`src/rtl/pkt_cls_pkg.sv`:
```
// rtl/pkt_cls_pkg.sv - shared FSM states, sync word and default class tables for packet_classifier
package pkt_cls_pkg;

   typedef enum logic [1:0] {
      ST_HUNT = 2'd0,
      ST_RECV = 2'd1,
      ST_EVAL = 2'd2
   } pkt_state_e;

   localparam logic [7:0] SYNC_WORD = 8'b1010_1011;

   localparam int NUM_DEF_CLASS = 8;

   // Classes 1 (ssh), 2 (telnet) and 7 keep per-session tables
   localparam logic [NUM_DEF_CLASS-1:0] TRACK_MASK = 8'b1000_0110;

   function automatic logic [15:0] class_port(input int idx);
      case (idx)
         0:       return 16'd20;
         1:       return 16'd22;
         2:       return 16'd23;
         3:       return 16'd25;
         4:       return 16'd161;
         5:       return 16'd443;
         6:       return 16'd563;
         7:       return 16'd23399;
         default: return 16'd0;
      endcase
   endfunction

   function automatic logic class_tracked(input int idx);
      if (idx < 0 || idx >= NUM_DEF_CLASS) return 1'b0;
      return TRACK_MASK[idx[2:0]];
   endfunction

endpackage

```
`src/rtl/sess_cam.sv`:
```
// rtl/sess_cam.sv - session-id table: parallel lookup, insert into lowest free slot, full flag
module sess_cam #(
   parameter int DEPTH = 4,
   parameter int KEY_W = 8
) (
   input  logic             clk,
   input  logic             rst,
   input  logic [KEY_W-1:0] key,
   input  logic             insert,
   output logic             hit,
   output logic             full
);

   logic [KEY_W-1:0] entry [DEPTH];
   logic [DEPTH-1:0] valid;
   logic [DEPTH-1:0] free_oh;

   always_comb begin
      hit = 1'b0;
      for (int i = 0; i < DEPTH; i++) begin
         if (valid[i] && (entry[i] == key)) hit = 1'b1;
      end
   end

   assign full    = &valid;
   // Lowest clear bit of valid, as a one-hot slot select
   assign free_oh = ~valid & (valid + 1'b1);

   always_ff @(posedge clk or posedge rst) begin
      if (rst) begin
         valid <= '0;
         for (int i = 0; i < DEPTH; i++) entry[i] <= '0;
      end else if (insert && !hit && !full) begin
         for (int i = 0; i < DEPTH; i++) begin
            if (free_oh[i]) begin
               entry[i] <= key;
               valid[i] <= 1'b1;
            end
         end
      end
   end

endmodule

```
`src/rtl/packet_classifier.sv`:
```
// rtl/packet_classifier.sv - serial sync-framed packet classifier with per-port-class counters
// Per-class session tracking is built only when PKT_SESS_TRACK_EN is defined.
module packet_classifier
   import pkt_cls_pkg::*;
#(
   parameter int NUM_CLASS  = 8,
   parameter int PORT_W     = 16,
   parameter int SESS_W     = 8,
   parameter int CNT_W      = 8,
   parameter int PKT_LEN    = 256,
   parameter int PORT_OFS   = 64,
   parameter int SESS_OFS   = 136,
   parameter int SESS_DEPTH = 4
) (
   input  logic                       clk,
   input  logic                       rst,
   input  logic                       data_in,
   input  logic                       data_valid,
   output logic [31:0]                total_cnt,
   output logic [NUM_CLASS*CNT_W-1:0] class_cnt,
   output logic [CNT_W-1:0]           other_cnt,
   output logic [NUM_CLASS*CNT_W-1:0] sess_cnt,
   output logic [NUM_CLASS-1:0]       sess_ovf,
   output logic                       busy,
   output logic                       pkt_done
);

   localparam int              BC_W     = (PKT_LEN > 1) ? $clog2(PKT_LEN) : 1;
   localparam logic [BC_W-1:0] LAST_BIT = BC_W'(PKT_LEN - 1);
   localparam logic [31:0]     PORT_LO  = PORT_OFS;
   localparam logic [31:0]     PORT_HI  = PORT_OFS + PORT_W - 1;

   pkt_state_e           state;
   logic [7:0]           shreg;
   logic [7:0]           shreg_nxt;
   logic [BC_W-1:0]      bit_cnt;
   logic [31:0]          bit_idx;
   logic [PORT_W-1:0]    port_q;
   logic                 sync_hit;
   logic                 in_port;
   logic                 eval;
   logic [NUM_CLASS-1:0] match;
   logic [NUM_CLASS-1:0] win;
   logic                 no_match;

   logic [CNT_W-1:0]     cls_cnt [NUM_CLASS];
   logic [CNT_W-1:0]     oth_cnt;
   logic [31:0]          tot_cnt;

   // Sync is judged on the register value including the bit arriving this cycle
   assign shreg_nxt = {shreg[6:0], data_in};
   assign sync_hit  = data_valid && (shreg_nxt == SYNC_WORD);
   assign bit_idx   = 32'(bit_cnt);
   assign in_port   = (bit_idx >= PORT_LO) && (bit_idx <= PORT_HI);
   assign eval      = (state == ST_EVAL);
   assign busy      = (state != ST_HUNT);
   assign pkt_done  = eval;

   assign total_cnt = tot_cnt;
   assign other_cnt = oth_cnt;

   always_ff @(posedge clk or posedge rst) begin
      if (rst) begin
         state   <= ST_HUNT;
         shreg   <= '0;
         bit_cnt <= '0;
         port_q  <= '0;
      end else begin
         if (data_valid) shreg <= shreg_nxt;
         case (state)
            ST_HUNT: begin
               if (sync_hit) begin
                  state   <= ST_RECV;
                  bit_cnt <= '0;
               end
            end
            ST_RECV: begin
               if (data_valid) begin
                  if (in_port) port_q <= {port_q[PORT_W-2:0], data_in};
                  if (bit_cnt == LAST_BIT) begin
                     state   <= ST_EVAL;
                     bit_cnt <= '0;
                  end else begin
                     bit_cnt <= bit_cnt + 1'b1;
                  end
               end
            end
            ST_EVAL: state <= ST_HUNT;
            default: state <= ST_HUNT;
         endcase
      end
   end

`ifdef PKT_SESS_TRACK_EN
   localparam logic [31:0] SESS_LO = SESS_OFS;
   localparam logic [31:0] SESS_HI = SESS_OFS + SESS_W - 1;

   logic [SESS_W-1:0] sess_q;
   logic              in_sess;

   assign in_sess = (bit_idx >= SESS_LO) && (bit_idx <= SESS_HI);

   always_ff @(posedge clk or posedge rst) begin
      if (rst) begin
         sess_q <= '0;
      end else if ((state == ST_RECV) && data_valid && in_sess) begin
         sess_q <= {sess_q[SESS_W-2:0], data_in};
      end
   end
`endif

   // Lowest matching class index wins
   always_comb begin
      logic found;
      found = 1'b0;
      win   = '0;
      for (int i = 0; i < NUM_CLASS; i++) begin
         if (match[i] && !found) begin
            win[i] = 1'b1;
            found  = 1'b1;
         end
      end
   end

   assign no_match = ~|match;

   always_ff @(posedge clk or posedge rst) begin
      if (rst) begin
         tot_cnt <= '0;
         oth_cnt <= '0;
         for (int i = 0; i < NUM_CLASS; i++) cls_cnt[i] <= '0;
      end else if (eval) begin
         tot_cnt <= tot_cnt + 32'd1;
         if (no_match && (oth_cnt != '1)) oth_cnt <= oth_cnt + 1'b1;
         for (int i = 0; i < NUM_CLASS; i++) begin
            if (win[i] && (cls_cnt[i] != '1)) cls_cnt[i] <= cls_cnt[i] + 1'b1;
         end
      end
   end

   for (genvar i = 0; i < NUM_CLASS; i++) begin : g_class
      localparam logic [PORT_W-1:0] CLASS_PORT = PORT_W'(class_port(i));

      assign match[i] = (i < NUM_DEF_CLASS) && (port_q == CLASS_PORT);
      assign class_cnt[i*CNT_W +: CNT_W] = cls_cnt[i];

`ifdef PKT_SESS_TRACK_EN
      if (class_tracked(i)) begin : g_trk
         logic             hit;
         logic             full;
         logic [CNT_W-1:0] s_cnt;
         logic             ovf;

         sess_cam #(
            .DEPTH (SESS_DEPTH),
            .KEY_W (SESS_W)
         ) u_cam (
            .clk    (clk),
            .rst    (rst),
            .key    (sess_q),
            .insert (eval && win[i]),
            .hit    (hit),
            .full   (full)
         );

         always_ff @(posedge clk or posedge rst) begin
            if (rst) begin
               s_cnt <= '0;
               ovf   <= 1'b0;
            end else if (eval && win[i] && !hit) begin
               if (!full) begin
                  if (s_cnt != '1) s_cnt <= s_cnt + 1'b1;
               end else begin
                  ovf <= 1'b1;
               end
            end
         end

         assign sess_cnt[i*CNT_W +: CNT_W] = s_cnt;
         assign sess_ovf[i]                = ovf;
      end else begin : g_untrk
         assign sess_cnt[i*CNT_W +: CNT_W] = '0;
         assign sess_ovf[i]                = 1'b0;
      end
`else
      assign sess_cnt[i*CNT_W +: CNT_W] = '0;
      assign sess_ovf[i]                = 1'b0;
`endif
   end

   if ((PORT_OFS + PORT_W > PKT_LEN) || (SESS_OFS + SESS_W > PKT_LEN) ||
       (SESS_DEPTH < 1) || (NUM_CLASS < 1) || (PORT_W < 2) || (SESS_W < 2)) begin : g_bad_cfg
      $error("packet_classifier: field placement or sizing outside the payload");
   end

endmodule

```
`config.mk`:
```
export PLATFORM = ihp-sg13g2
export DESIGN_NAME = packet_classifier
export DESIGN_NICKNAME = d
export VERILOG_FILES = /design/src/rtl/pkt_cls_pkg.sv /design/src/rtl/sess_cam.sv /design/src/rtl/packet_classifier.sv
export SDC_FILE = /design/constraint.sdc
export NUM_CORES = 1
export LEC_CHECK = 0
export BUFFER_PORTS_ARGS = -buffer_cell sg13g2_buf_2
export CAP_MARGIN = 0
export CELL_PAD_IN_SITES_DETAIL_PLACEMENT = 0
export CELL_PAD_IN_SITES_GLOBAL_PLACEMENT = 1
export CORE_MARGIN = 22
export CORE_UTILIZATION = 25
export DETAILED_ROUTE_END_ITERATION = 16
export GPL_TIMING_DRIVEN = 0
export PLACE_DENSITY = 0.57
export SLEW_MARGIN = 0
export SYNTH_ARGS = -nofsm -noshare
export SYNTH_HDL_FRONTEND = slang
export SYNTH_SLANG_ARGS = --single-unit
```
`constraint.sdc`:
```
create_clock -name clk -period 4.5 [get_ports clk]
set_clock_uncertainty 0.15 [all_clocks]
set_input_delay 0.45 -clock clk [delete_from_list [all_inputs] [get_ports clk]]
set_output_delay 0.45 -clock clk [all_outputs]
set_load 0.02 [all_outputs]
```
## Yosys cells after proc, flatten, opt, wreduce, memory -nomap -nowiden

Cells that the tools add are included.

| word-level totals | value |
|---|---|
| bits in registers | 137 |
| bits of input ports | 4 |
| output and inout port bits | 178 |
| word-level logic and storage cells | 115 |

| cells by class | value |
|---|---|
| $add $sub $neg | 11 |
| order comparisons | 2 |
| equality and inequality tests | 24 |
| mux-type cells | 22 |
| reductions and logical operators | 42 |

Operators with widths:

| kind | number |
|---|---|
| $add 8x1->8 const B | 10 |
| $ne 8x8->1 const B | 9 |
| $eq 16x5->1 const B | 4 |
| $add 32x1->32 const B | 1 |
| $mux 8 | 3 |
| $logic_and 1x1->1 | 18 |
| $reduce_and 2->1 | 9 |
| $eq 16x10->1 const B | 1 |
| $eq 16x15->1 const B | 1 |
| $eq 16x8->1 const B | 1 |
| $eq 16x9->1 const B | 1 |
| $eq 8x8->1 const B | 2 |
| $pmux 8 s2 | 1 |
| $mux 1 | 14 |
| $reduce_and 3->1 | 3 |
| $ge 8x7->1 const B | 1 |
| $le 8x7->1 const B | 1 |
| $logic_not 1->1 | 8 |
| $reduce_or 8->1 | 1 |
| $mux 2 | 3 |
| $ne 2x2->1 const B | 3 |
| $pmux 2 s2 | 1 |
| $reduce_bool 2->1 | 2 |
| $eq 2x1->1 const B | 1 |
| 2 further kinds | 2 |

## Longest topological paths before layout

Gate-level depths: netlist (run 1).

| logic depth | value |
|---|---|
| depth in word-level cells | 25 |
| depth in mapped cells | 9 |
| gate-level depth less buffers | 7 |

## Worst setup path before layout (run 1)

No wires, ideal clock.

| path | value |
|---|---|
| kind | input to register |
| from | input data_valid |
| to | register port_q[3] |
| library setup time | 122 ps |
| arrival | 1409 ps |
| required time | 4228 ps |
| slack | 2819 ps |
| stages | 6 |
| path buffers | 3 |
| cells stage by stage | buf_1 -> nand2_1 -> nor2_1 -> buf_1 -> buf_1 -> mux2_1 |

| on the way | value |
|---|---|
| cells in the longest elaborated chain, start to end | 1 |

Ends and longest elaborated chain:

| item | RTL line | RTL |
|---|---|---|
| from (decl) | packet_classifier.sv:18 | `input logic data_valid,` |
| $reduce_and 3->1 (no line) | n/a |  |
| to (signal assigned) | packet_classifier.sv:79 | `if (in_port) port_q <= {port_q[PORT_W-2:0], data_in};` |
| to (decl) | packet_classifier.sv:38 | `logic [PORT_W-1:0] port_q;` |

No other way between the ends.
A chain may end at the register's enable or synchronous reset.

## Final worst setup path (run 1)

| path | value |
|---|---|
| from | register state[0] |
| to | register cls_cnt, in the netlist class_cnt[11] |

| on the way | value |
|---|---|
| cells in the longest elaborated chain, start to end | 2 |

Ends and longest elaborated chain:

| item | RTL line | RTL |
|---|---|---|
| from (decl) | packet_classifier.sv:33 | `pkt_state_e state;` |
| from (signal assigned) | packet_classifier.sv:64 | `state <= ST_HUNT;` |
| from (signal assigned) | packet_classifier.sv:73 | `state <= ST_RECV;` |
| from (signal assigned) | packet_classifier.sv:81 | `state <= ST_EVAL;` |
| $eq 2x2->1 | packet_classifier.sv:55 | `assign eval = (state == ST_EVAL);` |
| $reduce_and 2->1 (no line) | n/a |  |
| to (decl) | packet_classifier.sv:46 | `logic [CNT_W-1:0] cls_cnt [NUM_CLASS];` |

No other way between the ends.

==> results of run 1 <==
## sequential cells by signal (all words and copies together), names as in the netlist
name,count
bit_cnt,8
total_cnt,32
class_cnt,64
port_q,16
other_cnt,8
shreg,7
state,2
## cell usage after synthesis
library cell | number | share of area (%)
dfrbpq_1 | 137 | 57
buf_1 | 88 | 5.4
xnor2_1 | 67 | 8.2
nand2_1 | 61 | 3.7
nand3_1 | 39 | 3.0
mux2_1 | 25 | 3.8
nand4_1 | 25 | 2.3
nor2_1 | 25 | 1.5
xor2_1 | 19 | 2.3
nor3_1 | 17 | 1.3
inv_1 | 16 | 0.73
and2_1 | 15 | 1.1
o21ai_1 | 15 | 1.1
a21oi_1 | 13 | 0.99
and4_1 | 11 | 1.3
nor2b_1 | 11 | 0.84
nand2b_1 | 10 | 0.76
and3_1 | 8 | 0.86
nor4_1 | 8 | 0.73
a21o_1 | 7 | 0.75
nor4_2 | 5 | 0.92
buf_2 | 3 | 0.23
or2_1 | 3 | 0.23
or3_1 | 3 | 0.32
a22oi_1 | 1 | 0.091
buf_4 | 1 | 0.12
buf_8 | 1 | 0.20
inv_2 | 1 | 0.061
nand2b_2 | 1 | 0.12
nand3b_1 | 1 | 0.11
nor3_2 | 1 | 0.14
tielo | 1 | 0.061
## power by group through the flow
stage / registers (µW) / clock network [µW] / logic, µW
after global routing: 1740 / 1600 / 176
final: 1740 / 1500 / 155
after CTS: 1740 / 1540 / 153
after detailed placement: 1750 / 0 / 151
after global placement: 1760 / 0 / 144
after floorplan: 1750 / 0 / 123
## layout make-up
| type | count | area [µm²] |
|---|---|---|
| Sequential cell | 137 | 6710 |
| Clock inverter | 9 | 49.0 |
| Fill cell | 3056 | 31700 |
| Buffer | 93 | 704 |
| Multi-Input combinational cell | 391 | 4350 |
| Inverter | 17 | 94.3 |
| Timing Repair Buffer | 136 | 1180 |
| Clock buffer | 49 | 1500 |
| Tie cell | 72 | 523 |
## metal layers
metal | vias up | global-route usage, % | share of wire [%]
Metal2 | 2037 | 10.5 | 51
Metal1 | 2638 | - | -
Metal4 | 0 | 0 | 0.11
Metal5 | - | 0 | 0
Metal3 | 10 | 8.26 | 49
## kinds of logic (layout without fill, tap and decap cells)
family | after synthesis | in the layout | share of synthesized area [%]
other cells | 1 | 72 | 0.0611
mux | 25 | 25 | 3.82
compound gates | 36 | 36 | 2.98
flops | 137 | 137 | 56.5
simple gates | 244 | 244 | 19.4
xor+xnor | 86 | 86 | 10.5
buf+inv | 110 | 304 | 6.73
## per-stage QoR
stage | worst slack, ps | util (%) | power, µW
after detailed placement | 2390 | 29.0 | 1900
after global routing | 2240 | 32.3 | 3520
final | 2470 | 32.3 | 3390
after CTS | 2410 | 32.3 | 3430
after floorplan | 1350 | - | 1870
after global placement | 167 | 28.5 | 1910
## how the worst min path moves through the flow
stage                              startpoint  cells after the start  slack [ps]                        end
detailed placement  total_cnt[31]$_DFFE_PP0P_                      1         120  total_cnt[31]$_DFFE_PP0P_
CTS                 total_cnt[31]$_DFFE_PP0P_                      1         130  total_cnt[31]$_DFFE_PP0P_
global route        total_cnt[31]$_DFFE_PP0P_                      1         140  total_cnt[31]$_DFFE_PP0P_
global placement    total_cnt[31]$_DFFE_PP0P_                      1         120  total_cnt[31]$_DFFE_PP0P_
floorplan              bit_cnt[5]$_DFFE_PP0P_                      2         110     bit_cnt[5]$_DFFE_PP0P_
finish              total_cnt[31]$_DFFE_PP0P_                      1         130  total_cnt[31]$_DFFE_PP0P_
==> impl_metrics.toml, run 1 <==
[timing]
timing_max_transition_violations_final = 0
finalHoldViolations = 0
maxSlewHeadroom_pct = 82.5
max_fanout_violation_count = 1
min_period_over_period_pct = 45.2
min_period_ps = 2030
unrepaired_setup_endpoints_after_global_routing = "no"
timing.final.setup_violations = 0
transition_at_the_pin_with_the_smallest_max_transition_slack_ps = 439
fmax_ghz = 0.492
hold_slack_ps = 125
final.setup.tns_ps = 0

[layout]
drive_above_1_share_pct = 18.8
antenna-diode-count = 0
layout.cells.most_common_list = "dfrbpq_1 (137), buf_1 (116), buf_2 (111), tielo (72), xnor2_1 (67)"
most_frequent_standard_cell_in_the_layout_excluding_fill_and_tap_cells = "dfrbpq_1"
nNetsFinal = 901
postLayoutCellArea_mm2 = 0.0151
area_growth_syn_to_layout_pct = 27.4
fin_cells = 904

[grt]
grt_start_max_net_pins = 17
grt.total_usage_pct = 4.63
wire_length_of_the_first_global_routing_pass_mm = 36.1
global_route.overflow_total = 0
first_global_vias = 5084
antenna_found_initial = 0

[clock_network]
hold_buffers = 0
tritoncts.num_buffers = 49
tritoncts_num_sinks = 137
clockRootBuffer = "buf_8"
insertion_delay_ps = 370
cts_tree = "done"
clkTransAtPathRegs_ps = 30
cts_buffer_depth = 3
ctsHtreeMaxLevel = 5
ctsResizeCount = 0
post-cts-setup-buffer-count = 0

[route]
viasPerCell = 5.18
wire_per_inst_um = 26.3
antenna_left = 0
first_iter_violations = 151
routed-via-count = 4685
metal4_length_um = 27
wirelength_metal2_mm = 12.2
drt_first_pass_iters = 4
metal3_wirelength_mm = 11.5
detail_route.wirelength_mm = 23.8
drt_drc_violations_left = 0

[floorplan]
io_pins = 182
die-area_mm2 = 0.0686
start_util_pct = 25.3
fp.dieH_um = 262
nWellTaps = 0
placeableCoreArea_mm2 = 0.0468
dieWidth_um = 262
rows = 57

[worst_setup_path]
end_of_the_worst_register_to_register_path = "class_cnt[11]$_DFFE_PP0P_"
reg2reg_from = "state[0]$_DFFE_PP0P_"
critical_path.startpoint_type = "flip-flop"
timing.critical_path.depth = 9
crit_start = "state[0]$_DFFE_PP0P_"
cp.required_ps = 4600
timing.critical_path.slowest_stage_cell = "nor4_2"
r2r_slack_ps = 2470
critPathCapture = "class_cnt[11]$_DFFE_PP0P_"
critical_path.top_delay_family = "simple AND/OR/NAND/NOR gates"
worstSetupEndpointType = "flip-flop"
register_to_register_path_depth = 9
critPathMaxStageDelay_ps = 330
cp_num_buf_inv = 3
timing.setup.critical_path_class = "flip-flop to flip-flop"
worst-endpoint-arrival_ps = 2130
critPathMaxFanout = 8
path_cells = "nand2b_2, inv_2, buf_1, nand3_1, nor4_2, and2_1, buf_8, nand4_1, xnor2_1"

[place]
dp_cells = 846
placedInstanceArea_mm2 = 0.0136
gp_congestion = 0.554
post-dp-hpwl_mm = 18.3
place.port_buffers = 108

[synthesis]
yosysSeqAreaShare_pct = 56.5
synth-seq-cells = 137
synthesis.area_mm2 = 0.0119
synth.distinct_cells = 32
avgSynthCellArea_um2 = 18.6
netlist_instances = 639
synthesis.yosys.warnings = 1

[power]
power.static_leakage_uw = 2.07
maximum_ir_drop_on_the_vdd_rail_v = 0.00316
power_density_mw_per_mm2 = 224
internal-power_uw = 2830
switching_share_of_power_pct = 16.7
clock_network_power_share_pct = 44.3
combinationalPowerShare_pct = 4.6
seq_power_share_pct = 51.1
power.net_switching_uw = 566

[job]
maxCapViolations = 0

[outcome]
failed_checks = "fanout limit"
outcome = "finished with violations"

[min_path]
min_path_type = "flip-flop to flip-flop"
No activity file was read; power rests on OpenSTA's default activity.
==> run 2, diff against run 1 <==
--- a/config.mk
+++ b/config.mk
@@ -5,6 +5,7 @@
 export SDC_FILE = /design/constraint.sdc
 export NUM_CORES = 1
 export LEC_CHECK = 0
+export ABC_AREA = 1
 export BUFFER_PORTS_ARGS = -buffer_cell sg13g2_buf_2
 export CAP_MARGIN = 0
 export CELL_PAD_IN_SITES_DETAIL_PLACEMENT = 0
@@ -13,7 +14,7 @@
 export CORE_UTILIZATION = 25
 export DETAILED_ROUTE_END_ITERATION = 16
 export GPL_TIMING_DRIVEN = 0
-export PLACE_DENSITY = 0.57
+export PLACE_DENSITY = 0.58
 export SLEW_MARGIN = 0
 export SYNTH_ARGS = -nofsm -noshare
 export SYNTH_HDL_FRONTEND = slang
==> constraint.sdc (replaced) <==
create_clock -name clk -period 2.12 [get_ports clk]
set_clock_uncertainty 0.15 [all_clocks]
set_input_delay 0.212 -clock clk [delete_from_list [all_inputs] [get_ports clk]]
set_output_delay 0.212 -clock clk [all_outputs]
set_load 0.02 [all_outputs]
==> impl_metrics.toml, run 2 <==
[synthesis]
synth_flop_cell = "dfrbpq_1"
netlist_top_cells_area = "dfrbpq_1 (56%), xnor2_1 (6.5%), buf_1 (4.8%), inv_1 (4.5%), nand2_1 (3.7%)"
synth-seq-cells = 137
synth_area_leader_cell = "dfrbpq_1"
yosys.area_share.simple_pct = 20.9
post-synth-top-area-fraction_pct = 55.5
synthesis.yosys.warnings = 1
most_common_library_cells_after_synthesis = "dfrbpq_1 (137), inv_1 (100), buf_1 (80)"
synth_comb_area_leader = "simple AND/OR/NAND/NOR gates"
synthesis.area_mm2 = 0.0121
synth.most_common_cell = "dfrbpq_1"
netlist_instances = 741
yosysSeqAreaShare_pct = 55.5
post_synth_xor_area_fraction_pct = 8.52
avgSynthCellArea_um2 = 16.3
synth_compound_gate_area_share_pct = 5.19
synth.distinct_cells = 28
synth.mux.area_fraction_pct = 0.300

[worst_setup_path]
critPathMaxStageDelay_ps = 250
cp_num_buf_inv = 4
path_cells = "inv_1, nor2_2, inv_1, buf_1, buf_1, nor2_1, o21ai_1, nor3_1, xor2_1"
r2r_slack_ps = 240
cp.required_ps = 2210
critical_path.top_delay_family = "buffers and inverters"
timing.critical_path.slowest_stage_cell = "inv_1"
critPathMaxFanout = 8
critical_path.startpoint_type = "flip-flop"
worst-endpoint-arrival_ps = 1970
end_of_the_worst_register_to_register_path = "class_cnt[53]$_DFFE_PP0P_"
register_to_register_path_depth = 9
timing.setup.critical_path_class = "flip-flop to flip-flop"
reg2reg_from = "state[1]$_DFFE_PP0P_"
worstSetupEndpointType = "flip-flop"

[timing]
maxSlewHeadroom_pct = 87.1
hold_slack_ps = 84.0
timing_max_transition_violations_final = 0
min_period_ps = 1880
unrepaired_setup_endpoints_after_global_routing = "no"
fmax_ghz = 0.533
max_fanout_violation_count = 1
timing.final.setup_violations = 0
min_period_over_period_pct = 88.5
finalHoldViolations = 0
transition_at_the_pin_with_the_smallest_max_transition_slack_ps = 324

[clock_network]
cts_buffer_depth = 3
ctsHtreeMaxLevel = 5
cts_tree = "done"
insertion_delay_ps = 370
clockRootBuffer = "buf_8"
tritoncts.num_buffers = 49
tritoncts_num_sinks = 137
ctsResizeCount = 0
post-cts-setup-buffer-count = 0
clkTransAtPathRegs_ps = 30

[route]
viasPerCell = 5.11
antenna_left = 0
first_iter_violations = 169
drt_first_pass_iters = 4
drt_drc_violations_left = 0
detail_route.wirelength_mm = 26.1
wire_per_inst_um = 25.8
routed-via-count = 5169

[layout]
drive_above_1_share_pct = 19.6
area_growth_syn_to_layout_pct = 27.4
largest_register_ffs = 64
nNetsFinal = 1008
fin_cells = 1011
layout.cells.most_common_list = "dfrbpq_1 (137), buf_1 (111), inv_1 (108), buf_2 (108), tielo (72)"
most_frequent_standard_cell_in_the_layout_excluding_fill_and_tap_cells = "dfrbpq_1"
antenna-diode-count = 0

[place]
dp_cells = 951
place.port_buffers = 108
gp_congestion = 0.537
post-dp-hpwl_mm = 20.5

[floorplan]
placeableCoreArea_mm2 = 0.0473
nWellTaps = 0
die-area_mm2 = 0.0696
rows = 57
io_pins = 182
start_util_pct = 25.6
dieWidth_um = 264
fp.dieH_um = 264

[grt]
grt.total_usage_pct = 5.01
global_route.overflow_total = 0
wire_length_of_the_first_global_routing_pass_mm = 39.4
first_global_vias = 5557
grt_start_max_net_pins = 17
antenna_found_initial = 0

[power]
power.static_leakage_uw = 2.06
power_density_mw_per_mm2 = 472
maximum_ir_drop_on_the_vdd_rail_v = 0.0111

[outcome]
outcome = "finished with violations"
failed_checks = "fanout limit"

[min_path]
min_path_type = "primary input to asynchronous set/reset pin"

[job]
maxCapViolations = 0
-- run 2: cell types whose count changed in the layout (fill, tap and decap cells not counted), moves of 12 or more --
cell / change
inv_1: +83
nor2_1: +35
mux2_1: -23
o21ai_1: +22
a21oi_1: +14
and2_1: -14
nand2_2: +14
xnor2_1: -13
nor3_2: +12
-- run 2: repair_timing --
action / CTS / global route
hold buffers: 2 / 0
endpoints found under the setup margin: 0 / 0
hold endpoints to repair: 4 / 0
-- run 2: logic make-up after synthesis --
family / after synthesis
and+or+nand+nor: 279
buffers and inverters: 183
DFF: 137
xor gates and xnor gates: 71
AOI/OAI and AO/OA: 68
muxes: 2
other: 1
-- run 2: layout make-up --
type,count,area (µm²)
buffer,80,581
clock buffer,49,1500
clock inverter,9,49.0
fill,3149,31900
inverter,103,568
multi-input combinational,420,4220
sequential,137,6710
tie,72,523
timing repair buffer,141,1240
-- run 2: power by group --
| part | internal, µW | total (µW) | switching (µW) |
|---|---|---|---|
| logic | 110 | 354 | 243 |
| clock network | 2250 | 3220 | 973 |
| registers | 3630 | 3690 | 59.1 |
| total | 5990 | 7260 | 1280 |
-- run 2: worst max path at each step --
stage	start	to	depth (start not counted)
floorplan	rst	bit_cnt[0]$_DFFE_PP0P_	1
global placement	rst	class_cnt[43]$_DFFE_PP0P_	2
detailed placement	state[1]$_DFFE_PP0P_	class_cnt[53]$_DFFE_PP0P_	9
CTS	state[1]$_DFFE_PP0P_	class_cnt[53]$_DFFE_PP0P_	9
global route	state[1]$_DFFE_PP0P_	class_cnt[53]$_DFFE_PP0P_	9
finish	state[1]$_DFFE_PP0P_	class_cnt[53]$_DFFE_PP0P_	9
-- run 2: per-stage QoR --
step	worst slack (ps)	cell area (µm²)	util [%]	setup TNS (ps)	power, µW
finish	243	15400	32.6	0	7260
global route	1.41	15400	32.6	0	7530
CTS	162	15400	32.6	0	7340
detailed placement	171	13800	29.2	0	4070
global placement	-343	13600	28.7	-39830	4060
floorplan	354	12600	-	0	3950
-- run 2: worst reg2reg max path, stage delays in order, from the launching register on --
cell	delay (ps)
dfrbpq_1	230
inv_1	80
nor2_2	200
inv_1	250
buf_1	150
buf_1	180
nor2_1	130
o21ai_1	80
nor3_1	150
xor2_1	140
-- run 2: layer usage --
layer	vias up	wire, µm	part of all wire (%)	track usage [%]
Metal5	-	0	0	0
Metal4	0	147	0.56	0
Metal3	26	12200	47	8.71
Metal2	2264	13700	53	11.6
Metal1	2879	-	-	-
